`config.mk`:
```
export PLATFORM = ihp-sg13g2
export DESIGN_NAME = sorter_ingress_4x8b
export DESIGN_NICKNAME = d
export VERILOG_FILES = /design/src/rtl/sorter_ingress_4x8b.sv
export SDC_FILE = /design/constraint.sdc
export NUM_CORES = 1
export LEC_CHECK = 0
export BUFFER_PORTS_ARGS = -buffer_cell sg13g2_buf_1
export CAP_MARGIN = 25
export CORE_AREA = 18 18 108 111
export CTS_CLUSTER_SIZE = 8
export DETAILED_ROUTE_END_ITERATION = 7
export DIE_AREA = 0 0 126 129
export HOLD_SLACK_MARGIN = 0.1
export PLACE_DENSITY = 0.73
export SLEW_MARGIN = 40
export SYNTH_ARGS = -nofsm -noshare
export SYNTH_HDL_FRONTEND = slang
export SYNTH_SLANG_ARGS = --single-unit
```
`constraint.sdc`:
```
create_clock -name clk -period 0.9 [get_ports clk]
set_input_delay 0.045 -clock clk [delete_from_list [all_inputs] [get_ports clk]]
set_output_delay 0.045 -clock clk [all_outputs]
set_load 0.005 [all_outputs]
```
`src/rtl/sorter_ingress_4x8b.sv`:
```
// Ingress buffer for the 4x8b bitonic sorter: gathers four bytes into slots, then hands the group on with val/rdy.
// Optional flush of a partial group, padded with PAD_VALUE, when SORTER_INGRESS_FLUSH_EN is defined.
module sorter_ingress_4x8b #(
   parameter logic [7:0] PAD_VALUE = 8'hFF
) (
   input  logic       clk,
   input  logic       reset,
   input  logic       in_val,
   output logic       in_rdy,
   input  logic [7:0] in_msg,
   output logic       out_val,
   input  logic       out_rdy,
   output logic [7:0] out0,
   output logic [7:0] out1,
   output logic [7:0] out2,
   output logic [7:0] out3,
   output logic [2:0] count
`ifdef SORTER_INGRESS_FLUSH_EN
   ,
   input  logic       flush
`endif
);

   localparam int unsigned W  = 8;
   localparam int unsigned N  = 4;
   localparam int unsigned CW = 3;

   typedef enum logic {FILL, FULL} state_t;

   state_t          state, state_nxt;
   logic [W-1:0]    slot     [N];
   logic [W-1:0]    slot_nxt [N];
   logic [CW-1:0]   count_nxt;
   logic            out_val_nxt;
   logic            in_xfer;
   logic            out_xfer;
   logic            flush_on;

`ifdef SORTER_INGRESS_FLUSH_EN
   assign flush_on = flush;
`else
   logic unused_pad;
   assign unused_pad = ^PAD_VALUE;
   assign flush_on   = 1'b0;
`endif

   // A full group only frees its slots when the consumer takes it, so in_rdy follows out_rdy there.
   assign in_rdy   = !reset && ((state == FILL) || out_rdy);
   assign in_xfer  = in_val && in_rdy;
   assign out_xfer = out_val && out_rdy;

   always_comb begin
      state_nxt   = state;
      count_nxt   = count;
      slot_nxt    = slot;
      out_val_nxt = out_val;
      case (state)
         FILL: begin
            if (in_xfer) begin
               slot_nxt[count[1:0]] = in_msg;
               count_nxt            = count + 3'd1;
            end
         end
         FULL: begin
            if (out_xfer) begin
               count_nxt = 3'd0;
               if (in_xfer) begin
                  slot_nxt[0] = in_msg;
                  count_nxt   = 3'd1;
               end
            end
         end
         default: ;
      endcase
      // Flush closes a partial group after this cycle's word, padding the unused slots.
      if (flush_on && (count_nxt != 3'd0) && (count_nxt != CW'(N))) begin
         for (int unsigned i = 0; i < N; i++) begin
            if (CW'(i) >= count_nxt) slot_nxt[i] = PAD_VALUE;
         end
         count_nxt = CW'(N);
      end
      state_nxt   = (count_nxt == CW'(N)) ? FULL : FILL;
      out_val_nxt = (count_nxt == CW'(N));
   end

   always_ff @(posedge clk) begin
      if (reset) begin
         state   <= FILL;
         count   <= '0;
         out_val <= 1'b0;
         for (int unsigned i = 0; i < N; i++) slot[i] <= '0;
      end else begin
         state   <= state_nxt;
         count   <= count_nxt;
         out_val <= out_val_nxt;
         for (int unsigned i = 0; i < N; i++) slot[i] <= slot_nxt[i];
      end
   end

   assign out0 = slot[0];
   assign out1 = slot[1];
   assign out2 = slot[2];
   assign out3 = slot[3];

endmodule

```
---- After elaboration in Yosys (flattened, before gate mapping) ----
Cells that the tools add are included.
operators by class
  order comparisons ....................... 2
  $add $sub $neg .......................... 1
  mux-type cells .......................... 12
  equality and inequality tests ........... 4
  bitwise logic cells ..................... 2
  reductions and logical operators ........ 8
operators with widths
  operator                                                    number
  bitwise mux 32 bit                                          1
  2-to-1 mux 32 bit                                           1
  2-to-1 mux 8 bit                                            3
  demux 8 bit (select 2 bit)                                  1
  one-hot mux 8 bit (2 select lines)                          1
  2-to-1 mux 3 bit                                            2
  one-hot mux 3 bit (2 select lines)                          1
  logical AND 1 bit                                           4
  != test 2 x 1 -> 1 bit, second input constant               2
  adder 3 x 1 -> 3 bit, second input constant                 1
  == test 3 bit, second input constant                        1
  >= comparator 3 bit, second input constant                  1
  less-than comparator 3 x 1 -> 1 bit, second input constant  1
  inverter 2 -> 3 bit                                         1
  AND reduction 3 bit                                         1
  2-to-1 mux 1 bit                                            2
  != test 2 bit, second input constant                        1
  AND reduction 2 bit                                         1
  logical NOT 1 bit                                           1
  logical OR 1 bit                                            1
  inverter 1 bit                                              1
word-level totals
  register bits after elaboration ......... 37
  bits of input ports ..................... 12
  output and inout port bits .............. 37

---- Logic depth before layout (Yosys ltp) ----
Gate-level depths: netlist (run 1).
  depth after elaboration ................. 9
  gate-level depth with buffers ........... 5
  depth with buffers taken out ............ 3

---- Least setup slack after synthesis (run 1) ----
OpenSTA, ideal clock, no wires.
  path type ............................... register to register
  start point ............................. register, netlist name out_val
  end point ............................... register slot, in the netlist out2[0]
  required time ........................... 0.778 ns
  arrival ................................. 0.885 ns
  path slack .............................. -0.107 ns
  period minus slack after synthesis ...... 1.007 ns
  path buffers ............................ 0
  stages on the path, launching flop included .. 4
  path through ............................ dfrbpq_1 > nand2b_2 > nor4_2 > mux2_1
RTL lines
  item           line  source
  end, declared  31    logic [W-1:0] slot [N];

==> results.json, run 1 <==
{
  "run_status": "finished, final reports clean",
  "pin_count_of_the_biggest_net_entering_global_routing": 9,
  "static-leakage-power_uw": 0.269,
  "crit_type": "flop to flop",
  "layoutNonFillerInstCount": 273,
  "port_buffer_cells": 48,
  "crit_cells": 4,
  "vdd.ir_drop.worst_mv": 3.17,
  "detailedRoute.firstPassIterationCount": 4,
  "first_pass_grt_wire_length_mm": 9.13,
  "antennaDiodeCount": 0,
  "post-dp-hpwl_mm": 4.56,
  "worstSetupStartpointType": "flop",
  "sequence_of_cells_on_the_critical_path": "nand2b_2, nor4_2, buf_8, mux2_1",
  "grt_use_total_pct": 5.52,
  "placed_cells_incl_taps": 240,
  "critical_path_data_required_time_ns": 1.01,
  "timing.critical_path.buf_inv": 1,
  "die_height_um": 129,
  "routabilityCongestion": 0.475,
  "metal4_wirelength_from_detailed_routing_um": 74,
  "critical_path_data_arrival_time_ns": 1.00,
  "violation_count_after_the_first_detailed_routing_iteration": 75,
  "fin_tns_setup_ns": 0,
  "max_clock_freq_mhz": 1120,
  "worst_path_largest_cell_delay_ns": 0.20,
  "gr-total-overflow": 0,
  "final.period_utilization_pct": 99.6,
  "endpoint_kind": "flop",
  "highest_layer": "Metal4",
  "layout.cells.most_common_list": "71 x buf_1, 40 x nor2b_1, 36 x tiehi",
  "layout_min_cycle_time_ns": 0.896,
  "start_util_pct": 38.3,
  "routed_via_density": 4.79,
  "ys_seq_elements": 36,
  "design.final.nets": 280,
  "grt_pass1_vias": 1385,
  "final_common_cell": "buf_1",
  "slew-limit-headroom_pct": 93.7,
  "clk_latency_ns": 0.23,
  "synth_top_cells_by_area": "dfrbpq_1 57%, mux2_1 19%, nor2b_1 12%",
  "setup_clock_skew_after_layout_ns": 0.00476,
  "antenna_found_initial": 0,
  "drc": 0,
  "clk_root_buffer_cell": "buf_4",
  "detailroute.via_count": 1307,
  "worst_hold_path_type": "primary input to flop",
  "synth.largest_area_cell": "dfrbpq_1",
  "syn-cell-area_um2": 3120,
  "number_of_cell_rows": 24,
  "core_area_um2": 8140,
  "cts_clk_pin_slew_worst_paths_ns": 0.04,
  "io_pins": 49,
  "unrepaired_setup_endpoints_after_global_routing": "yes",
  "clock_tree_buf_depth": 2,
  "post_route_cells_drive_above_1_share_pct": 9.89,
  "hold_path_depth": 4,
  "netlist_instances": 146,
  "finalMaxSlewViolations": 0,
  "placed_cell_area_um2": 3790,
  "finalSetupViolCount": 0,
  "finalPower_uw": 3340,
  "area.growth.synth_to_final_pct": 34.2,
  "final_cell_area_um2": 4190,
  "ff2ff_path_depth": 4,
  "cts_htree_levels": 3,
  "yosys_warnings": 1,
  "route.final.wire_length_mm": 6.00,
  "die_span_in_x_um": 126,
  "cts.sink_count": 36,
  "final-hold-violation-count": 0,
  "synth_top_area_share_pct": 56.5,
  "wl_metal3_mm": 2.42,
  "wirelength_metal2_mm": 3.51,
  "synth.avg_cell_area_um2": 21.4,
  "power.density_nw_per_um2": 797,
  "tightest_slew_ns": 0.157,
  "cp_top_family": "simple AND/OR/NAND/NOR gates",
  "drv_cap": 0,
  "tapCellCount": 0,
  "die_area_um2": 16300,
  "critPathSlowestCell": "dfrbpq_2",
  "cts_inserted_buffers": 9,
  "drv_fanout": 0,
  "sequential_to_total_area_share_from_yosys_stat_pct": 56.5,
  "synthDistinctLibCells": 23,
  "drt.antenna.violating_nets": 0,
  "tritoncts": "built",
  "post_drt_wl_per_cell_um": 22.0,
  "crit_fanout": 8
}
-- Yosys cell counts --
cell and number:
nand4_1 3, nor2b_2 1, a221oi_1 1, buf_16 1, a21oi_1 3, inv_1 3
buf_1 5, nand2_1 1, nand2b_1 1, a22oi_1 1, buf_8 1, mux2_1 33
buf_2 2, dfrbpq_1 36, o21ai_1 3, tiehi 1, nand3_1 2, nand2b_2 1
and2_2 1, nor4_2 1, nor2_1 2, nor3_1 1, nor2b_1 42
-- where the power goes --
group / total (uW) / switching [uW] / internal [uW]
Sequential: 2260 / 20.3 / 2240
Clock: 810 / 393 / 417
Combinational: 271 / 123 / 148
Total: 3340 / 536 / 2800
-- kinds of logic after synthesis --
group	count (synthesis)	synth area share, %
and+or+nand+nor	56	17.0
DFF	36	56.5
muxes	33	19.2
buffers and inverters	12	4.48
AOI/OAI and AO/OA	8	2.56
other	1	0.233
-- layer usage --
layer | global-route usage, % | vias to the layer above
Metal1 | - | 732
Metal5 | 0 | -
Metal3 | 7.68 | 14
Metal2 | 15.5 | 561
Metal4 | 0 | 0
-- sequential cells by signal, summed over array words and instances, names as in the netlist --
register  cells
count         3
out0          8
out1          8
out2          8
out3          8
out_val       1
-- tightest hold or removal path: stages --
cell	delay, ns
buf_1	0.07
nand2b_1	0.10
o21ai_1	0.05
a221oi_1	0.06
-- what timing repair did --
action | 4_1_cts | 5_1_grt
hold buffers | 9 | 0
endpoints found under the hold margin | 25 | 0
endpoints found under the setup margin | 4 | 33
pin swaps | 1 | 4
resized for setup | 1 | 6
setup buffers | 0 | 8
-- worst paths after layout --
check | to | startpoint | slack (ns)
worst max-delay path | out2[4]$_SDFFE_PP0P_ | out_val$_SDFF_PP0_ | 0.004
worst min-delay path | count[0]$_SDFF_PP0_ | in_val | 0.13
worst max register to register | out2[4]$_SDFFE_PP0P_ | out_val$_SDFF_PP0_ | 0.004
worst min register to register | count[1]$_SDFF_PP0_ | count[1]$_SDFF_PP0_ | 0.34
-- final cells by class --
class	count	area [um^2]
clock inverter	4	21.8
tie	36	261
timing repair buffer	85	748
fill	464	3960
clock buffer	12	152
sequential	36	1770
multi-input combinational	97	1220
inverter	3	18.1
-- through the flow --
step	util (%)	hold WS [ns]	setup slack, ns
CTS	50.6	0.104	0.00226
global route	51.4	0.117	-0.0632
floorplan	-	0.174	-0.105
global placement	46.6	0.274	0.0294
finish	51.4	0.131	0.00400
detailed placement	46.6	0.276	0.0147
Note: power is estimated with default switching activity, not from simulation.
==> run 2, diff against run 1 <==
BUFFER_PORTS_ARGS = unset   (was -buffer_cell sg13g2_buf_1)
DONT_BUFFER_PORTS = 1   (was unset)
PLACE_DENSITY = 0.65   (was 0.73)
SETUP_SLACK_MARGIN = 0.2   (was unset)
==> run 2 against run 1 <==
The flow now finishes with violations (hold timing, setup timing). Clock power hardly changed. Global-route usage is essentially flat. Wire length about the same. Hold slack worse by 0.25 ns. Largest cell class unchanged. Highest routed layer unchanged.
==> results.json, run 2 (synthesis results as in run 1) <==
{
  "grt_use_total_pct": 5.53,
  "first_pass_grt_wire_length_mm": 9.22,
  "hold_slack_ns": -0.121,
  "worst_path_largest_cell_delay_ns": 0.20,
  "antenna_found_initial": 0,
  "number_of_cell_rows": 24,
  "violated_checks": "hold timing, setup timing",
  "cts_clk_pin_slew_worst_paths_ns": 0.04,
  "final.period_utilization_pct": 101,
  "seq_pwr_share_pct": 68.9,
  "cts_htree_levels": 3,
  "drv_cap": 0,
  "grt_use_metal4_pct": 0.0304,
  "routabilityCongestion": 0.469,
  "layout.cells.most_common_list": "40 x nor2b_1, 36 x tiehi, 33 x mux2_1, 33 x dfrbpq_1, 13 x buf_1",
  "final_common_cell": "nor2b_1",
  "violation_count_after_the_first_detailed_routing_iteration": 96,
  "power.density_nw_per_um2": 861,
  "p_comb_share_pct": 6.4,
  "post-dp-hpwl_mm": 4.47,
  "worstSetupStartpointType": "flop",
  "critical_path_data_arrival_time_ns": 1.02,
  "pin_count_of_the_biggest_net_entering_global_routing": 48,
  "max_clock_freq_mhz": 1100,
  "area.growth.synth_to_final_pct": 22.5,
  "drc": 0,
  "slew-limit-headroom_pct": 94.5,
  "port_buffer_cells": 0,
  "run_status": "complete, but fails checks",
  "finalMaxSlewViolations": 0,
  "cp_top_family": "buffers and inverters",
  "tapCellCount": 0,
  "detailroute.via_count": 1196,
  "cts_inserted_buffers": 9,
  "internal_power_uw": 2780,
  "gr-total-overflow": 0,
  "crit_fanout": 8,
  "place_ws_ns": -0.0577,
  "critPathSlowestCell": "dfrbpq_2",
  "antennaDiodeCount": 0,
  "start_util_pct": 38.3,
  "clkPwrFrac_pct": 24.7,
  "sequence_of_cells_on_the_critical_path": "buf_1, nor2b_2, buf_1, a22oi_1, buf_8, mux2_1",
  "metal4_wirelength_from_detailed_routing_um": 138,
  "net_switching_power_uw": 512,
  "tightest_slew_ns": 0.137,
  "drt.antenna.violating_nets": 0,
  "crit_type": "flop to flop",
  "wirelength_metal2_mm": 3.41,
  "routed_via_density": 5.46,
  "critPathMostFrequentCell": "buf_1",
  "critical_path_data_required_time_ns": 1.01,
  "final-hold-violation-count": 34,
  "grt_pass1_vias": 1279,
  "metal3_usage_pct": 7.74,
  "static-leakage-power_uw": 0.288,
  "worst_slack_ns": -0.00895,
  "detailedRoute.firstPassIterationCount": 4,
  "die_area_um2": 16300,
  "worst_hold_path_type": "primary input to flop",
  "timing.reg2reg.setup_slack_ns": -0.009,
  "cts.sink_count": 36,
  "timing.critical_path.buf_inv": 3,
  "tritoncts": "built",
  "io_pins": 49,
  "die_span_in_x_um": 126,
  "core_area_um2": 8140,
  "clock_tree_buf_depth": 2,
  "design.final.nets": 226,
  "layout.core_utilization_pct": 46.9,
  "top_usage_layer": "Metal2",
  "vdd.ir_drop.worst_mv": 3.26,
  "wl_metal3_mm": 2.46,
  "layout_min_cycle_time_ns": 0.909,
  "finalSetupViolCount": 12,
  "grt_util_metal2_pct": 15.5,
  "setup_clock_skew_after_layout_ns": 0.00420,
  "endpoint_kind": "flop",
  "drv_fanout": 0,
  "route.final.wire_length_mm": 6.00,
  "clk_latency_ns": 0.22,
  "post_drt_wl_per_cell_um": 27.4,
  "unrepaired_setup_endpoints_after_global_routing": "yes",
  "netSwitchingFraction_pct": 15.5,
  "die_height_um": 129,
  "post_route_cells_drive_above_1_share_pct": 14.2,
  "clk_root_buffer_cell": "buf_4"
}
==> run 2: power groups by stage <==
stage	sequential (uW)	clock, uW	combinational [uW]
2_1_floorplan	2280	0	163
3_3_place_gp	2300	0	150
3_5_place_dp	2300	0	157
4_1_cts	2270	835	196
5_1_grt	2270	909	231
6_report	2270	811	212
==> run 2: area by class of cell <==
class	instances	area (um^2)
fill	476	4320
sequential	36	1770
clock buffer	12	152
timing repair buffer	31	374
multi-input combinational	97	1230
clock inverter	4	21.8
tie	36	261
inverter	3	18.1
==> run 2: metrics by stage <==
| step | instances | hold WS (ns) | TNS [ns] | total power (uW) | instance area (um^2) |
|---|---|---|---|---|---|
| 6_report | 219 | -0.121 | -0.0649 | 3290 | 3820 |
| 2_1_floorplan | 181 | 0.174 | -0.837 | 2440 | 3400 |
| 3_3_place_gp | 182 | 0.132 | 0 | 2450 | 3370 |
| 5_1_grt | 219 | -0.122 | -1.43 | 3410 | 3820 |
| 3_5_place_dp | 182 | 0.146 | -0.267 | 2450 | 3370 |
| 4_1_cts | 213 | -0.0933 | -0.209 | 3300 | 3750 |
==> run 2: worst reg2reg max path: stages (launching register included) <==
cell      delay, ns
dfrbpq_2       0.20
buf_1          0.08
nor2b_2        0.04
buf_1          0.07
a22oi_1        0.12
buf_8          0.13
mux2_1         0.16
==> run 2: metal layers <==
layer | vias to the layer above | part of all wire, %
Metal5 | - | 0
Metal4 | 0 | 2.3
Metal3 | 38 | 41
Metal2 | 533 | 57
Metal1 | 625 | -
==> run 2: repair_timing <==
item,in CTS,in global routing
setup buffers,7,3
endpoints found under the setup margin,37,38
resized for setup,8,1
hold endpoints to repair,36,36
pin swaps,7,4
hold buffers,8,3
==> run 2: final timing paths <==
path | start | to | depth (start not counted)
worst max-delay path | out_val$_SDFF_PP0_ | out0[0]$_SDFFE_PP0P_ | 6
worst min-delay path | reset | count[1]$_SDFF_PP0_ | 1
worst max register to register | out_val$_SDFF_PP0_ | out0[0]$_SDFFE_PP0P_ | 6
worst min register to register | count[2]$_SDFF_PP0_ | out_val$_SDFF_PP0_ | 2
==> run 3, diff against run 2 <==
==> constraint.sdc (replaced) <==
create_clock -name clk -period 0.9 [get_ports clk]
set_input_delay 0.09 -clock clk [delete_from_list [all_inputs] [get_ports clk]]
set_output_delay 0.09 -clock clk [all_outputs]
set_load 0.005 [all_outputs]
==> run 3 against run 2 <==
The flow still finishes with violations (hold timing, setup timing). Clock skew barely moved. Critical path depth fell by 2. Non-clock buffer count fell by 1. Via count barely moved. Largest power group unchanged. Highest routed layer unchanged.
==> results.json, run 3 (synthesis results as in run 1) <==
{
  "run_status": "complete, but fails checks",
  "violated_checks": "hold timing, setup timing",
  "grt_use_total_pct": 5.54,
  "startpoint_of_the_worst_setup_timing_path": "count[1]$_SDFF_PP0_",
  "clkPwrFrac_pct": 24.6,
  "drv_cap": 0,
  "routabilityCongestion": 0.469,
  "hold_slack_ns": -0.0784,
  "layout_min_cycle_time_ns": 0.925,
  "clk_root_buffer_cell": "buf_4",
  "core_area_um2": 8140,
  "pin_count_of_the_biggest_net_entering_global_routing": 48,
  "final.period_utilization_pct": 103,
  "layout.cells.most_common_list": "40 x nor2b_1, 36 x tiehi, 33 x mux2_1, 33 x dfrbpq_1",
  "worstSetupStartpointType": "flop",
  "post_route_cells_drive_above_1_share_pct": 13.8,
  "die_span_in_x_um": 126,
  "io_pins": 49,
  "finalSetupViolCount": 11,
  "post-dp-hpwl_mm": 4.47,
  "net_switching_power_uw": 510,
  "fill_cells": 471,
  "placed_cell_area_um2": 3370,
  "tritoncts": "built",
  "power.density_nw_per_um2": 859,
  "cts_htree_levels": 3,
  "worst_hold_path_type": "primary input to flop",
  "drc": 0,
  "final_common_cell": "nor2b_1",
  "grt_pass1_vias": 1280,
  "max_clock_freq_mhz": 1080,
  "clk_latency_ns": 0.22,
  "route.final.wire_length_mm": 6.01,
  "worst_slack_ns": -0.0249,
  "static-leakage-power_uw": 0.289,
  "start_util_pct": 38.3,
  "antenna_found_initial": 0,
  "cts.sink_count": 36,
  "violation_count_after_the_first_detailed_routing_iteration": 138,
  "drv_fanout": 0,
  "endpoint_kind": "flop",
  "first_pass_grt_wire_length_mm": 9.24,
  "critical_path_data_required_time_ns": 1.01,
  "p_comb_share_pct": 6.6,
  "seq_pwr_share_pct": 68.9,
  "detailedRoute.firstPassIterationCount": 4,
  "slew-limit-headroom_pct": 94.1,
  "antennaDiodeCount": 0,
  "number_of_cell_rows": 24,
  "post_drt_wl_per_cell_um": 27.6,
  "unrepaired_setup_endpoints_after_global_routing": "yes",
  "drt.antenna.violating_nets": 0,
  "netSwitchingFraction_pct": 15.5,
  "fin_tns_setup_ns": -0.150,
  "setup_clock_skew_after_layout_ns": 0.00418,
  "cts_inserted_buffers": 9,
  "hold_path.startpoint": "reset",
  "detailroute.via_count": 1195,
  "die_height_um": 129,
  "vdd.ir_drop.worst_mv": 3.29,
  "port_buffer_cells": 0,
  "crit_type": "flop to flop",
  "crit_fanout": 5,
  "internal_power_uw": 2780,
  "area.growth.synth_to_final_pct": 22.8,
  "rr_startpoint": "count[1]$_SDFF_PP0_",
  "tapCellCount": 0,
  "final_cell_area_um2": 3830,
  "tightest_slew_ns": 0.147,
  "final-hold-violation-count": 2,
  "finalMaxSlewViolations": 0,
  "routed_via_density": 5.48,
  "clock_tree_buf_depth": 2,
  "design.final.nets": 225,
  "cts_clk_pin_slew_worst_paths_ns": 0.04,
  "die_area_um2": 16300,
  "gr-total-overflow": 0,
  "critical_path_data_arrival_time_ns": 1.04
}
run 3: cell type report:
cell class	instances	area [um^2]	share of cell area, %
Clock buffer	12	152	3.98
Clock inverter	4	21.8	0.568
Inverter	3	16.3	0.426
Multi-Input combinational cell	97	1230	32.1
Sequential cell	36	1770	46.1
Tie cell	36	261	6.81
Timing Repair Buffer	30	383	9.99
run 3: what timing repair did:
action	CTS	global route
resized for setup	4	5
hold endpoints to repair	36	35
setup buffers	3	5
pin swaps	1	8
hold buffers	11	1
setup endpoints to repair	39	39
run 3: path summary, 6_finish.rpt:
kind | end | slack [ns] | cells past startpoint
worst max-delay path | out2[6]$_SDFFE_PP0P_ | -0.02 | 4
worst min-delay path | count[1]$_SDFF_PP0_ | -0.08 | 1
worst max register to register | out2[6]$_SDFFE_PP0P_ | -0.02 | 4
worst min register to register | out_val$_SDFF_PP0_ | 0.38 | 2
run 3: power by group through the flow:
stage / logic (uW) / registers [uW] / clock network (uW)
after floorplan: 163 / 2280 / 0
after global placement: 150 / 2300 / 0
after detailed placement: 157 / 2300 / 0
after CTS: 199 / 2270 / 835
after global routing: 236 / 2270 / 908
final: 216 / 2270 / 810
run 3: critical path, cell delays in order (launching register included):
cell      delay (ns)
dfrbpq_2        0.22
inv_1           0.09
nor4_2          0.18
buf_2           0.15
mux2_1          0.17
run 3: per-stage QoR:
stage / total power [uW] / worst slack, ns / instances / utilization (%) / hold WS, ns
2_1_floorplan: 2440 / -0.105 / 181 / - / 0.219
3_3_place_gp: 2450 / 0.00158 / 182 / 41.4 / 0.177
3_5_place_dp: 2450 / -0.0577 / 182 / 41.4 / 0.191
4_1_cts: 3300 / -0.0254 / 212 / 46.1 / -0.0477
5_1_grt: 3420 / -0.0749 / 218 / 47.1 / -0.0876
6_report: 3290 / -0.0249 / 218 / 47.1 / -0.0784
run 3: per-layer routing:
layer	routed length [um]	track usage, %	share of wire, %
Metal2	3390	15.5	56
Metal3	2480	7.77	41
Metal4	146	0.0304	2.4
Metal5	0	0	0
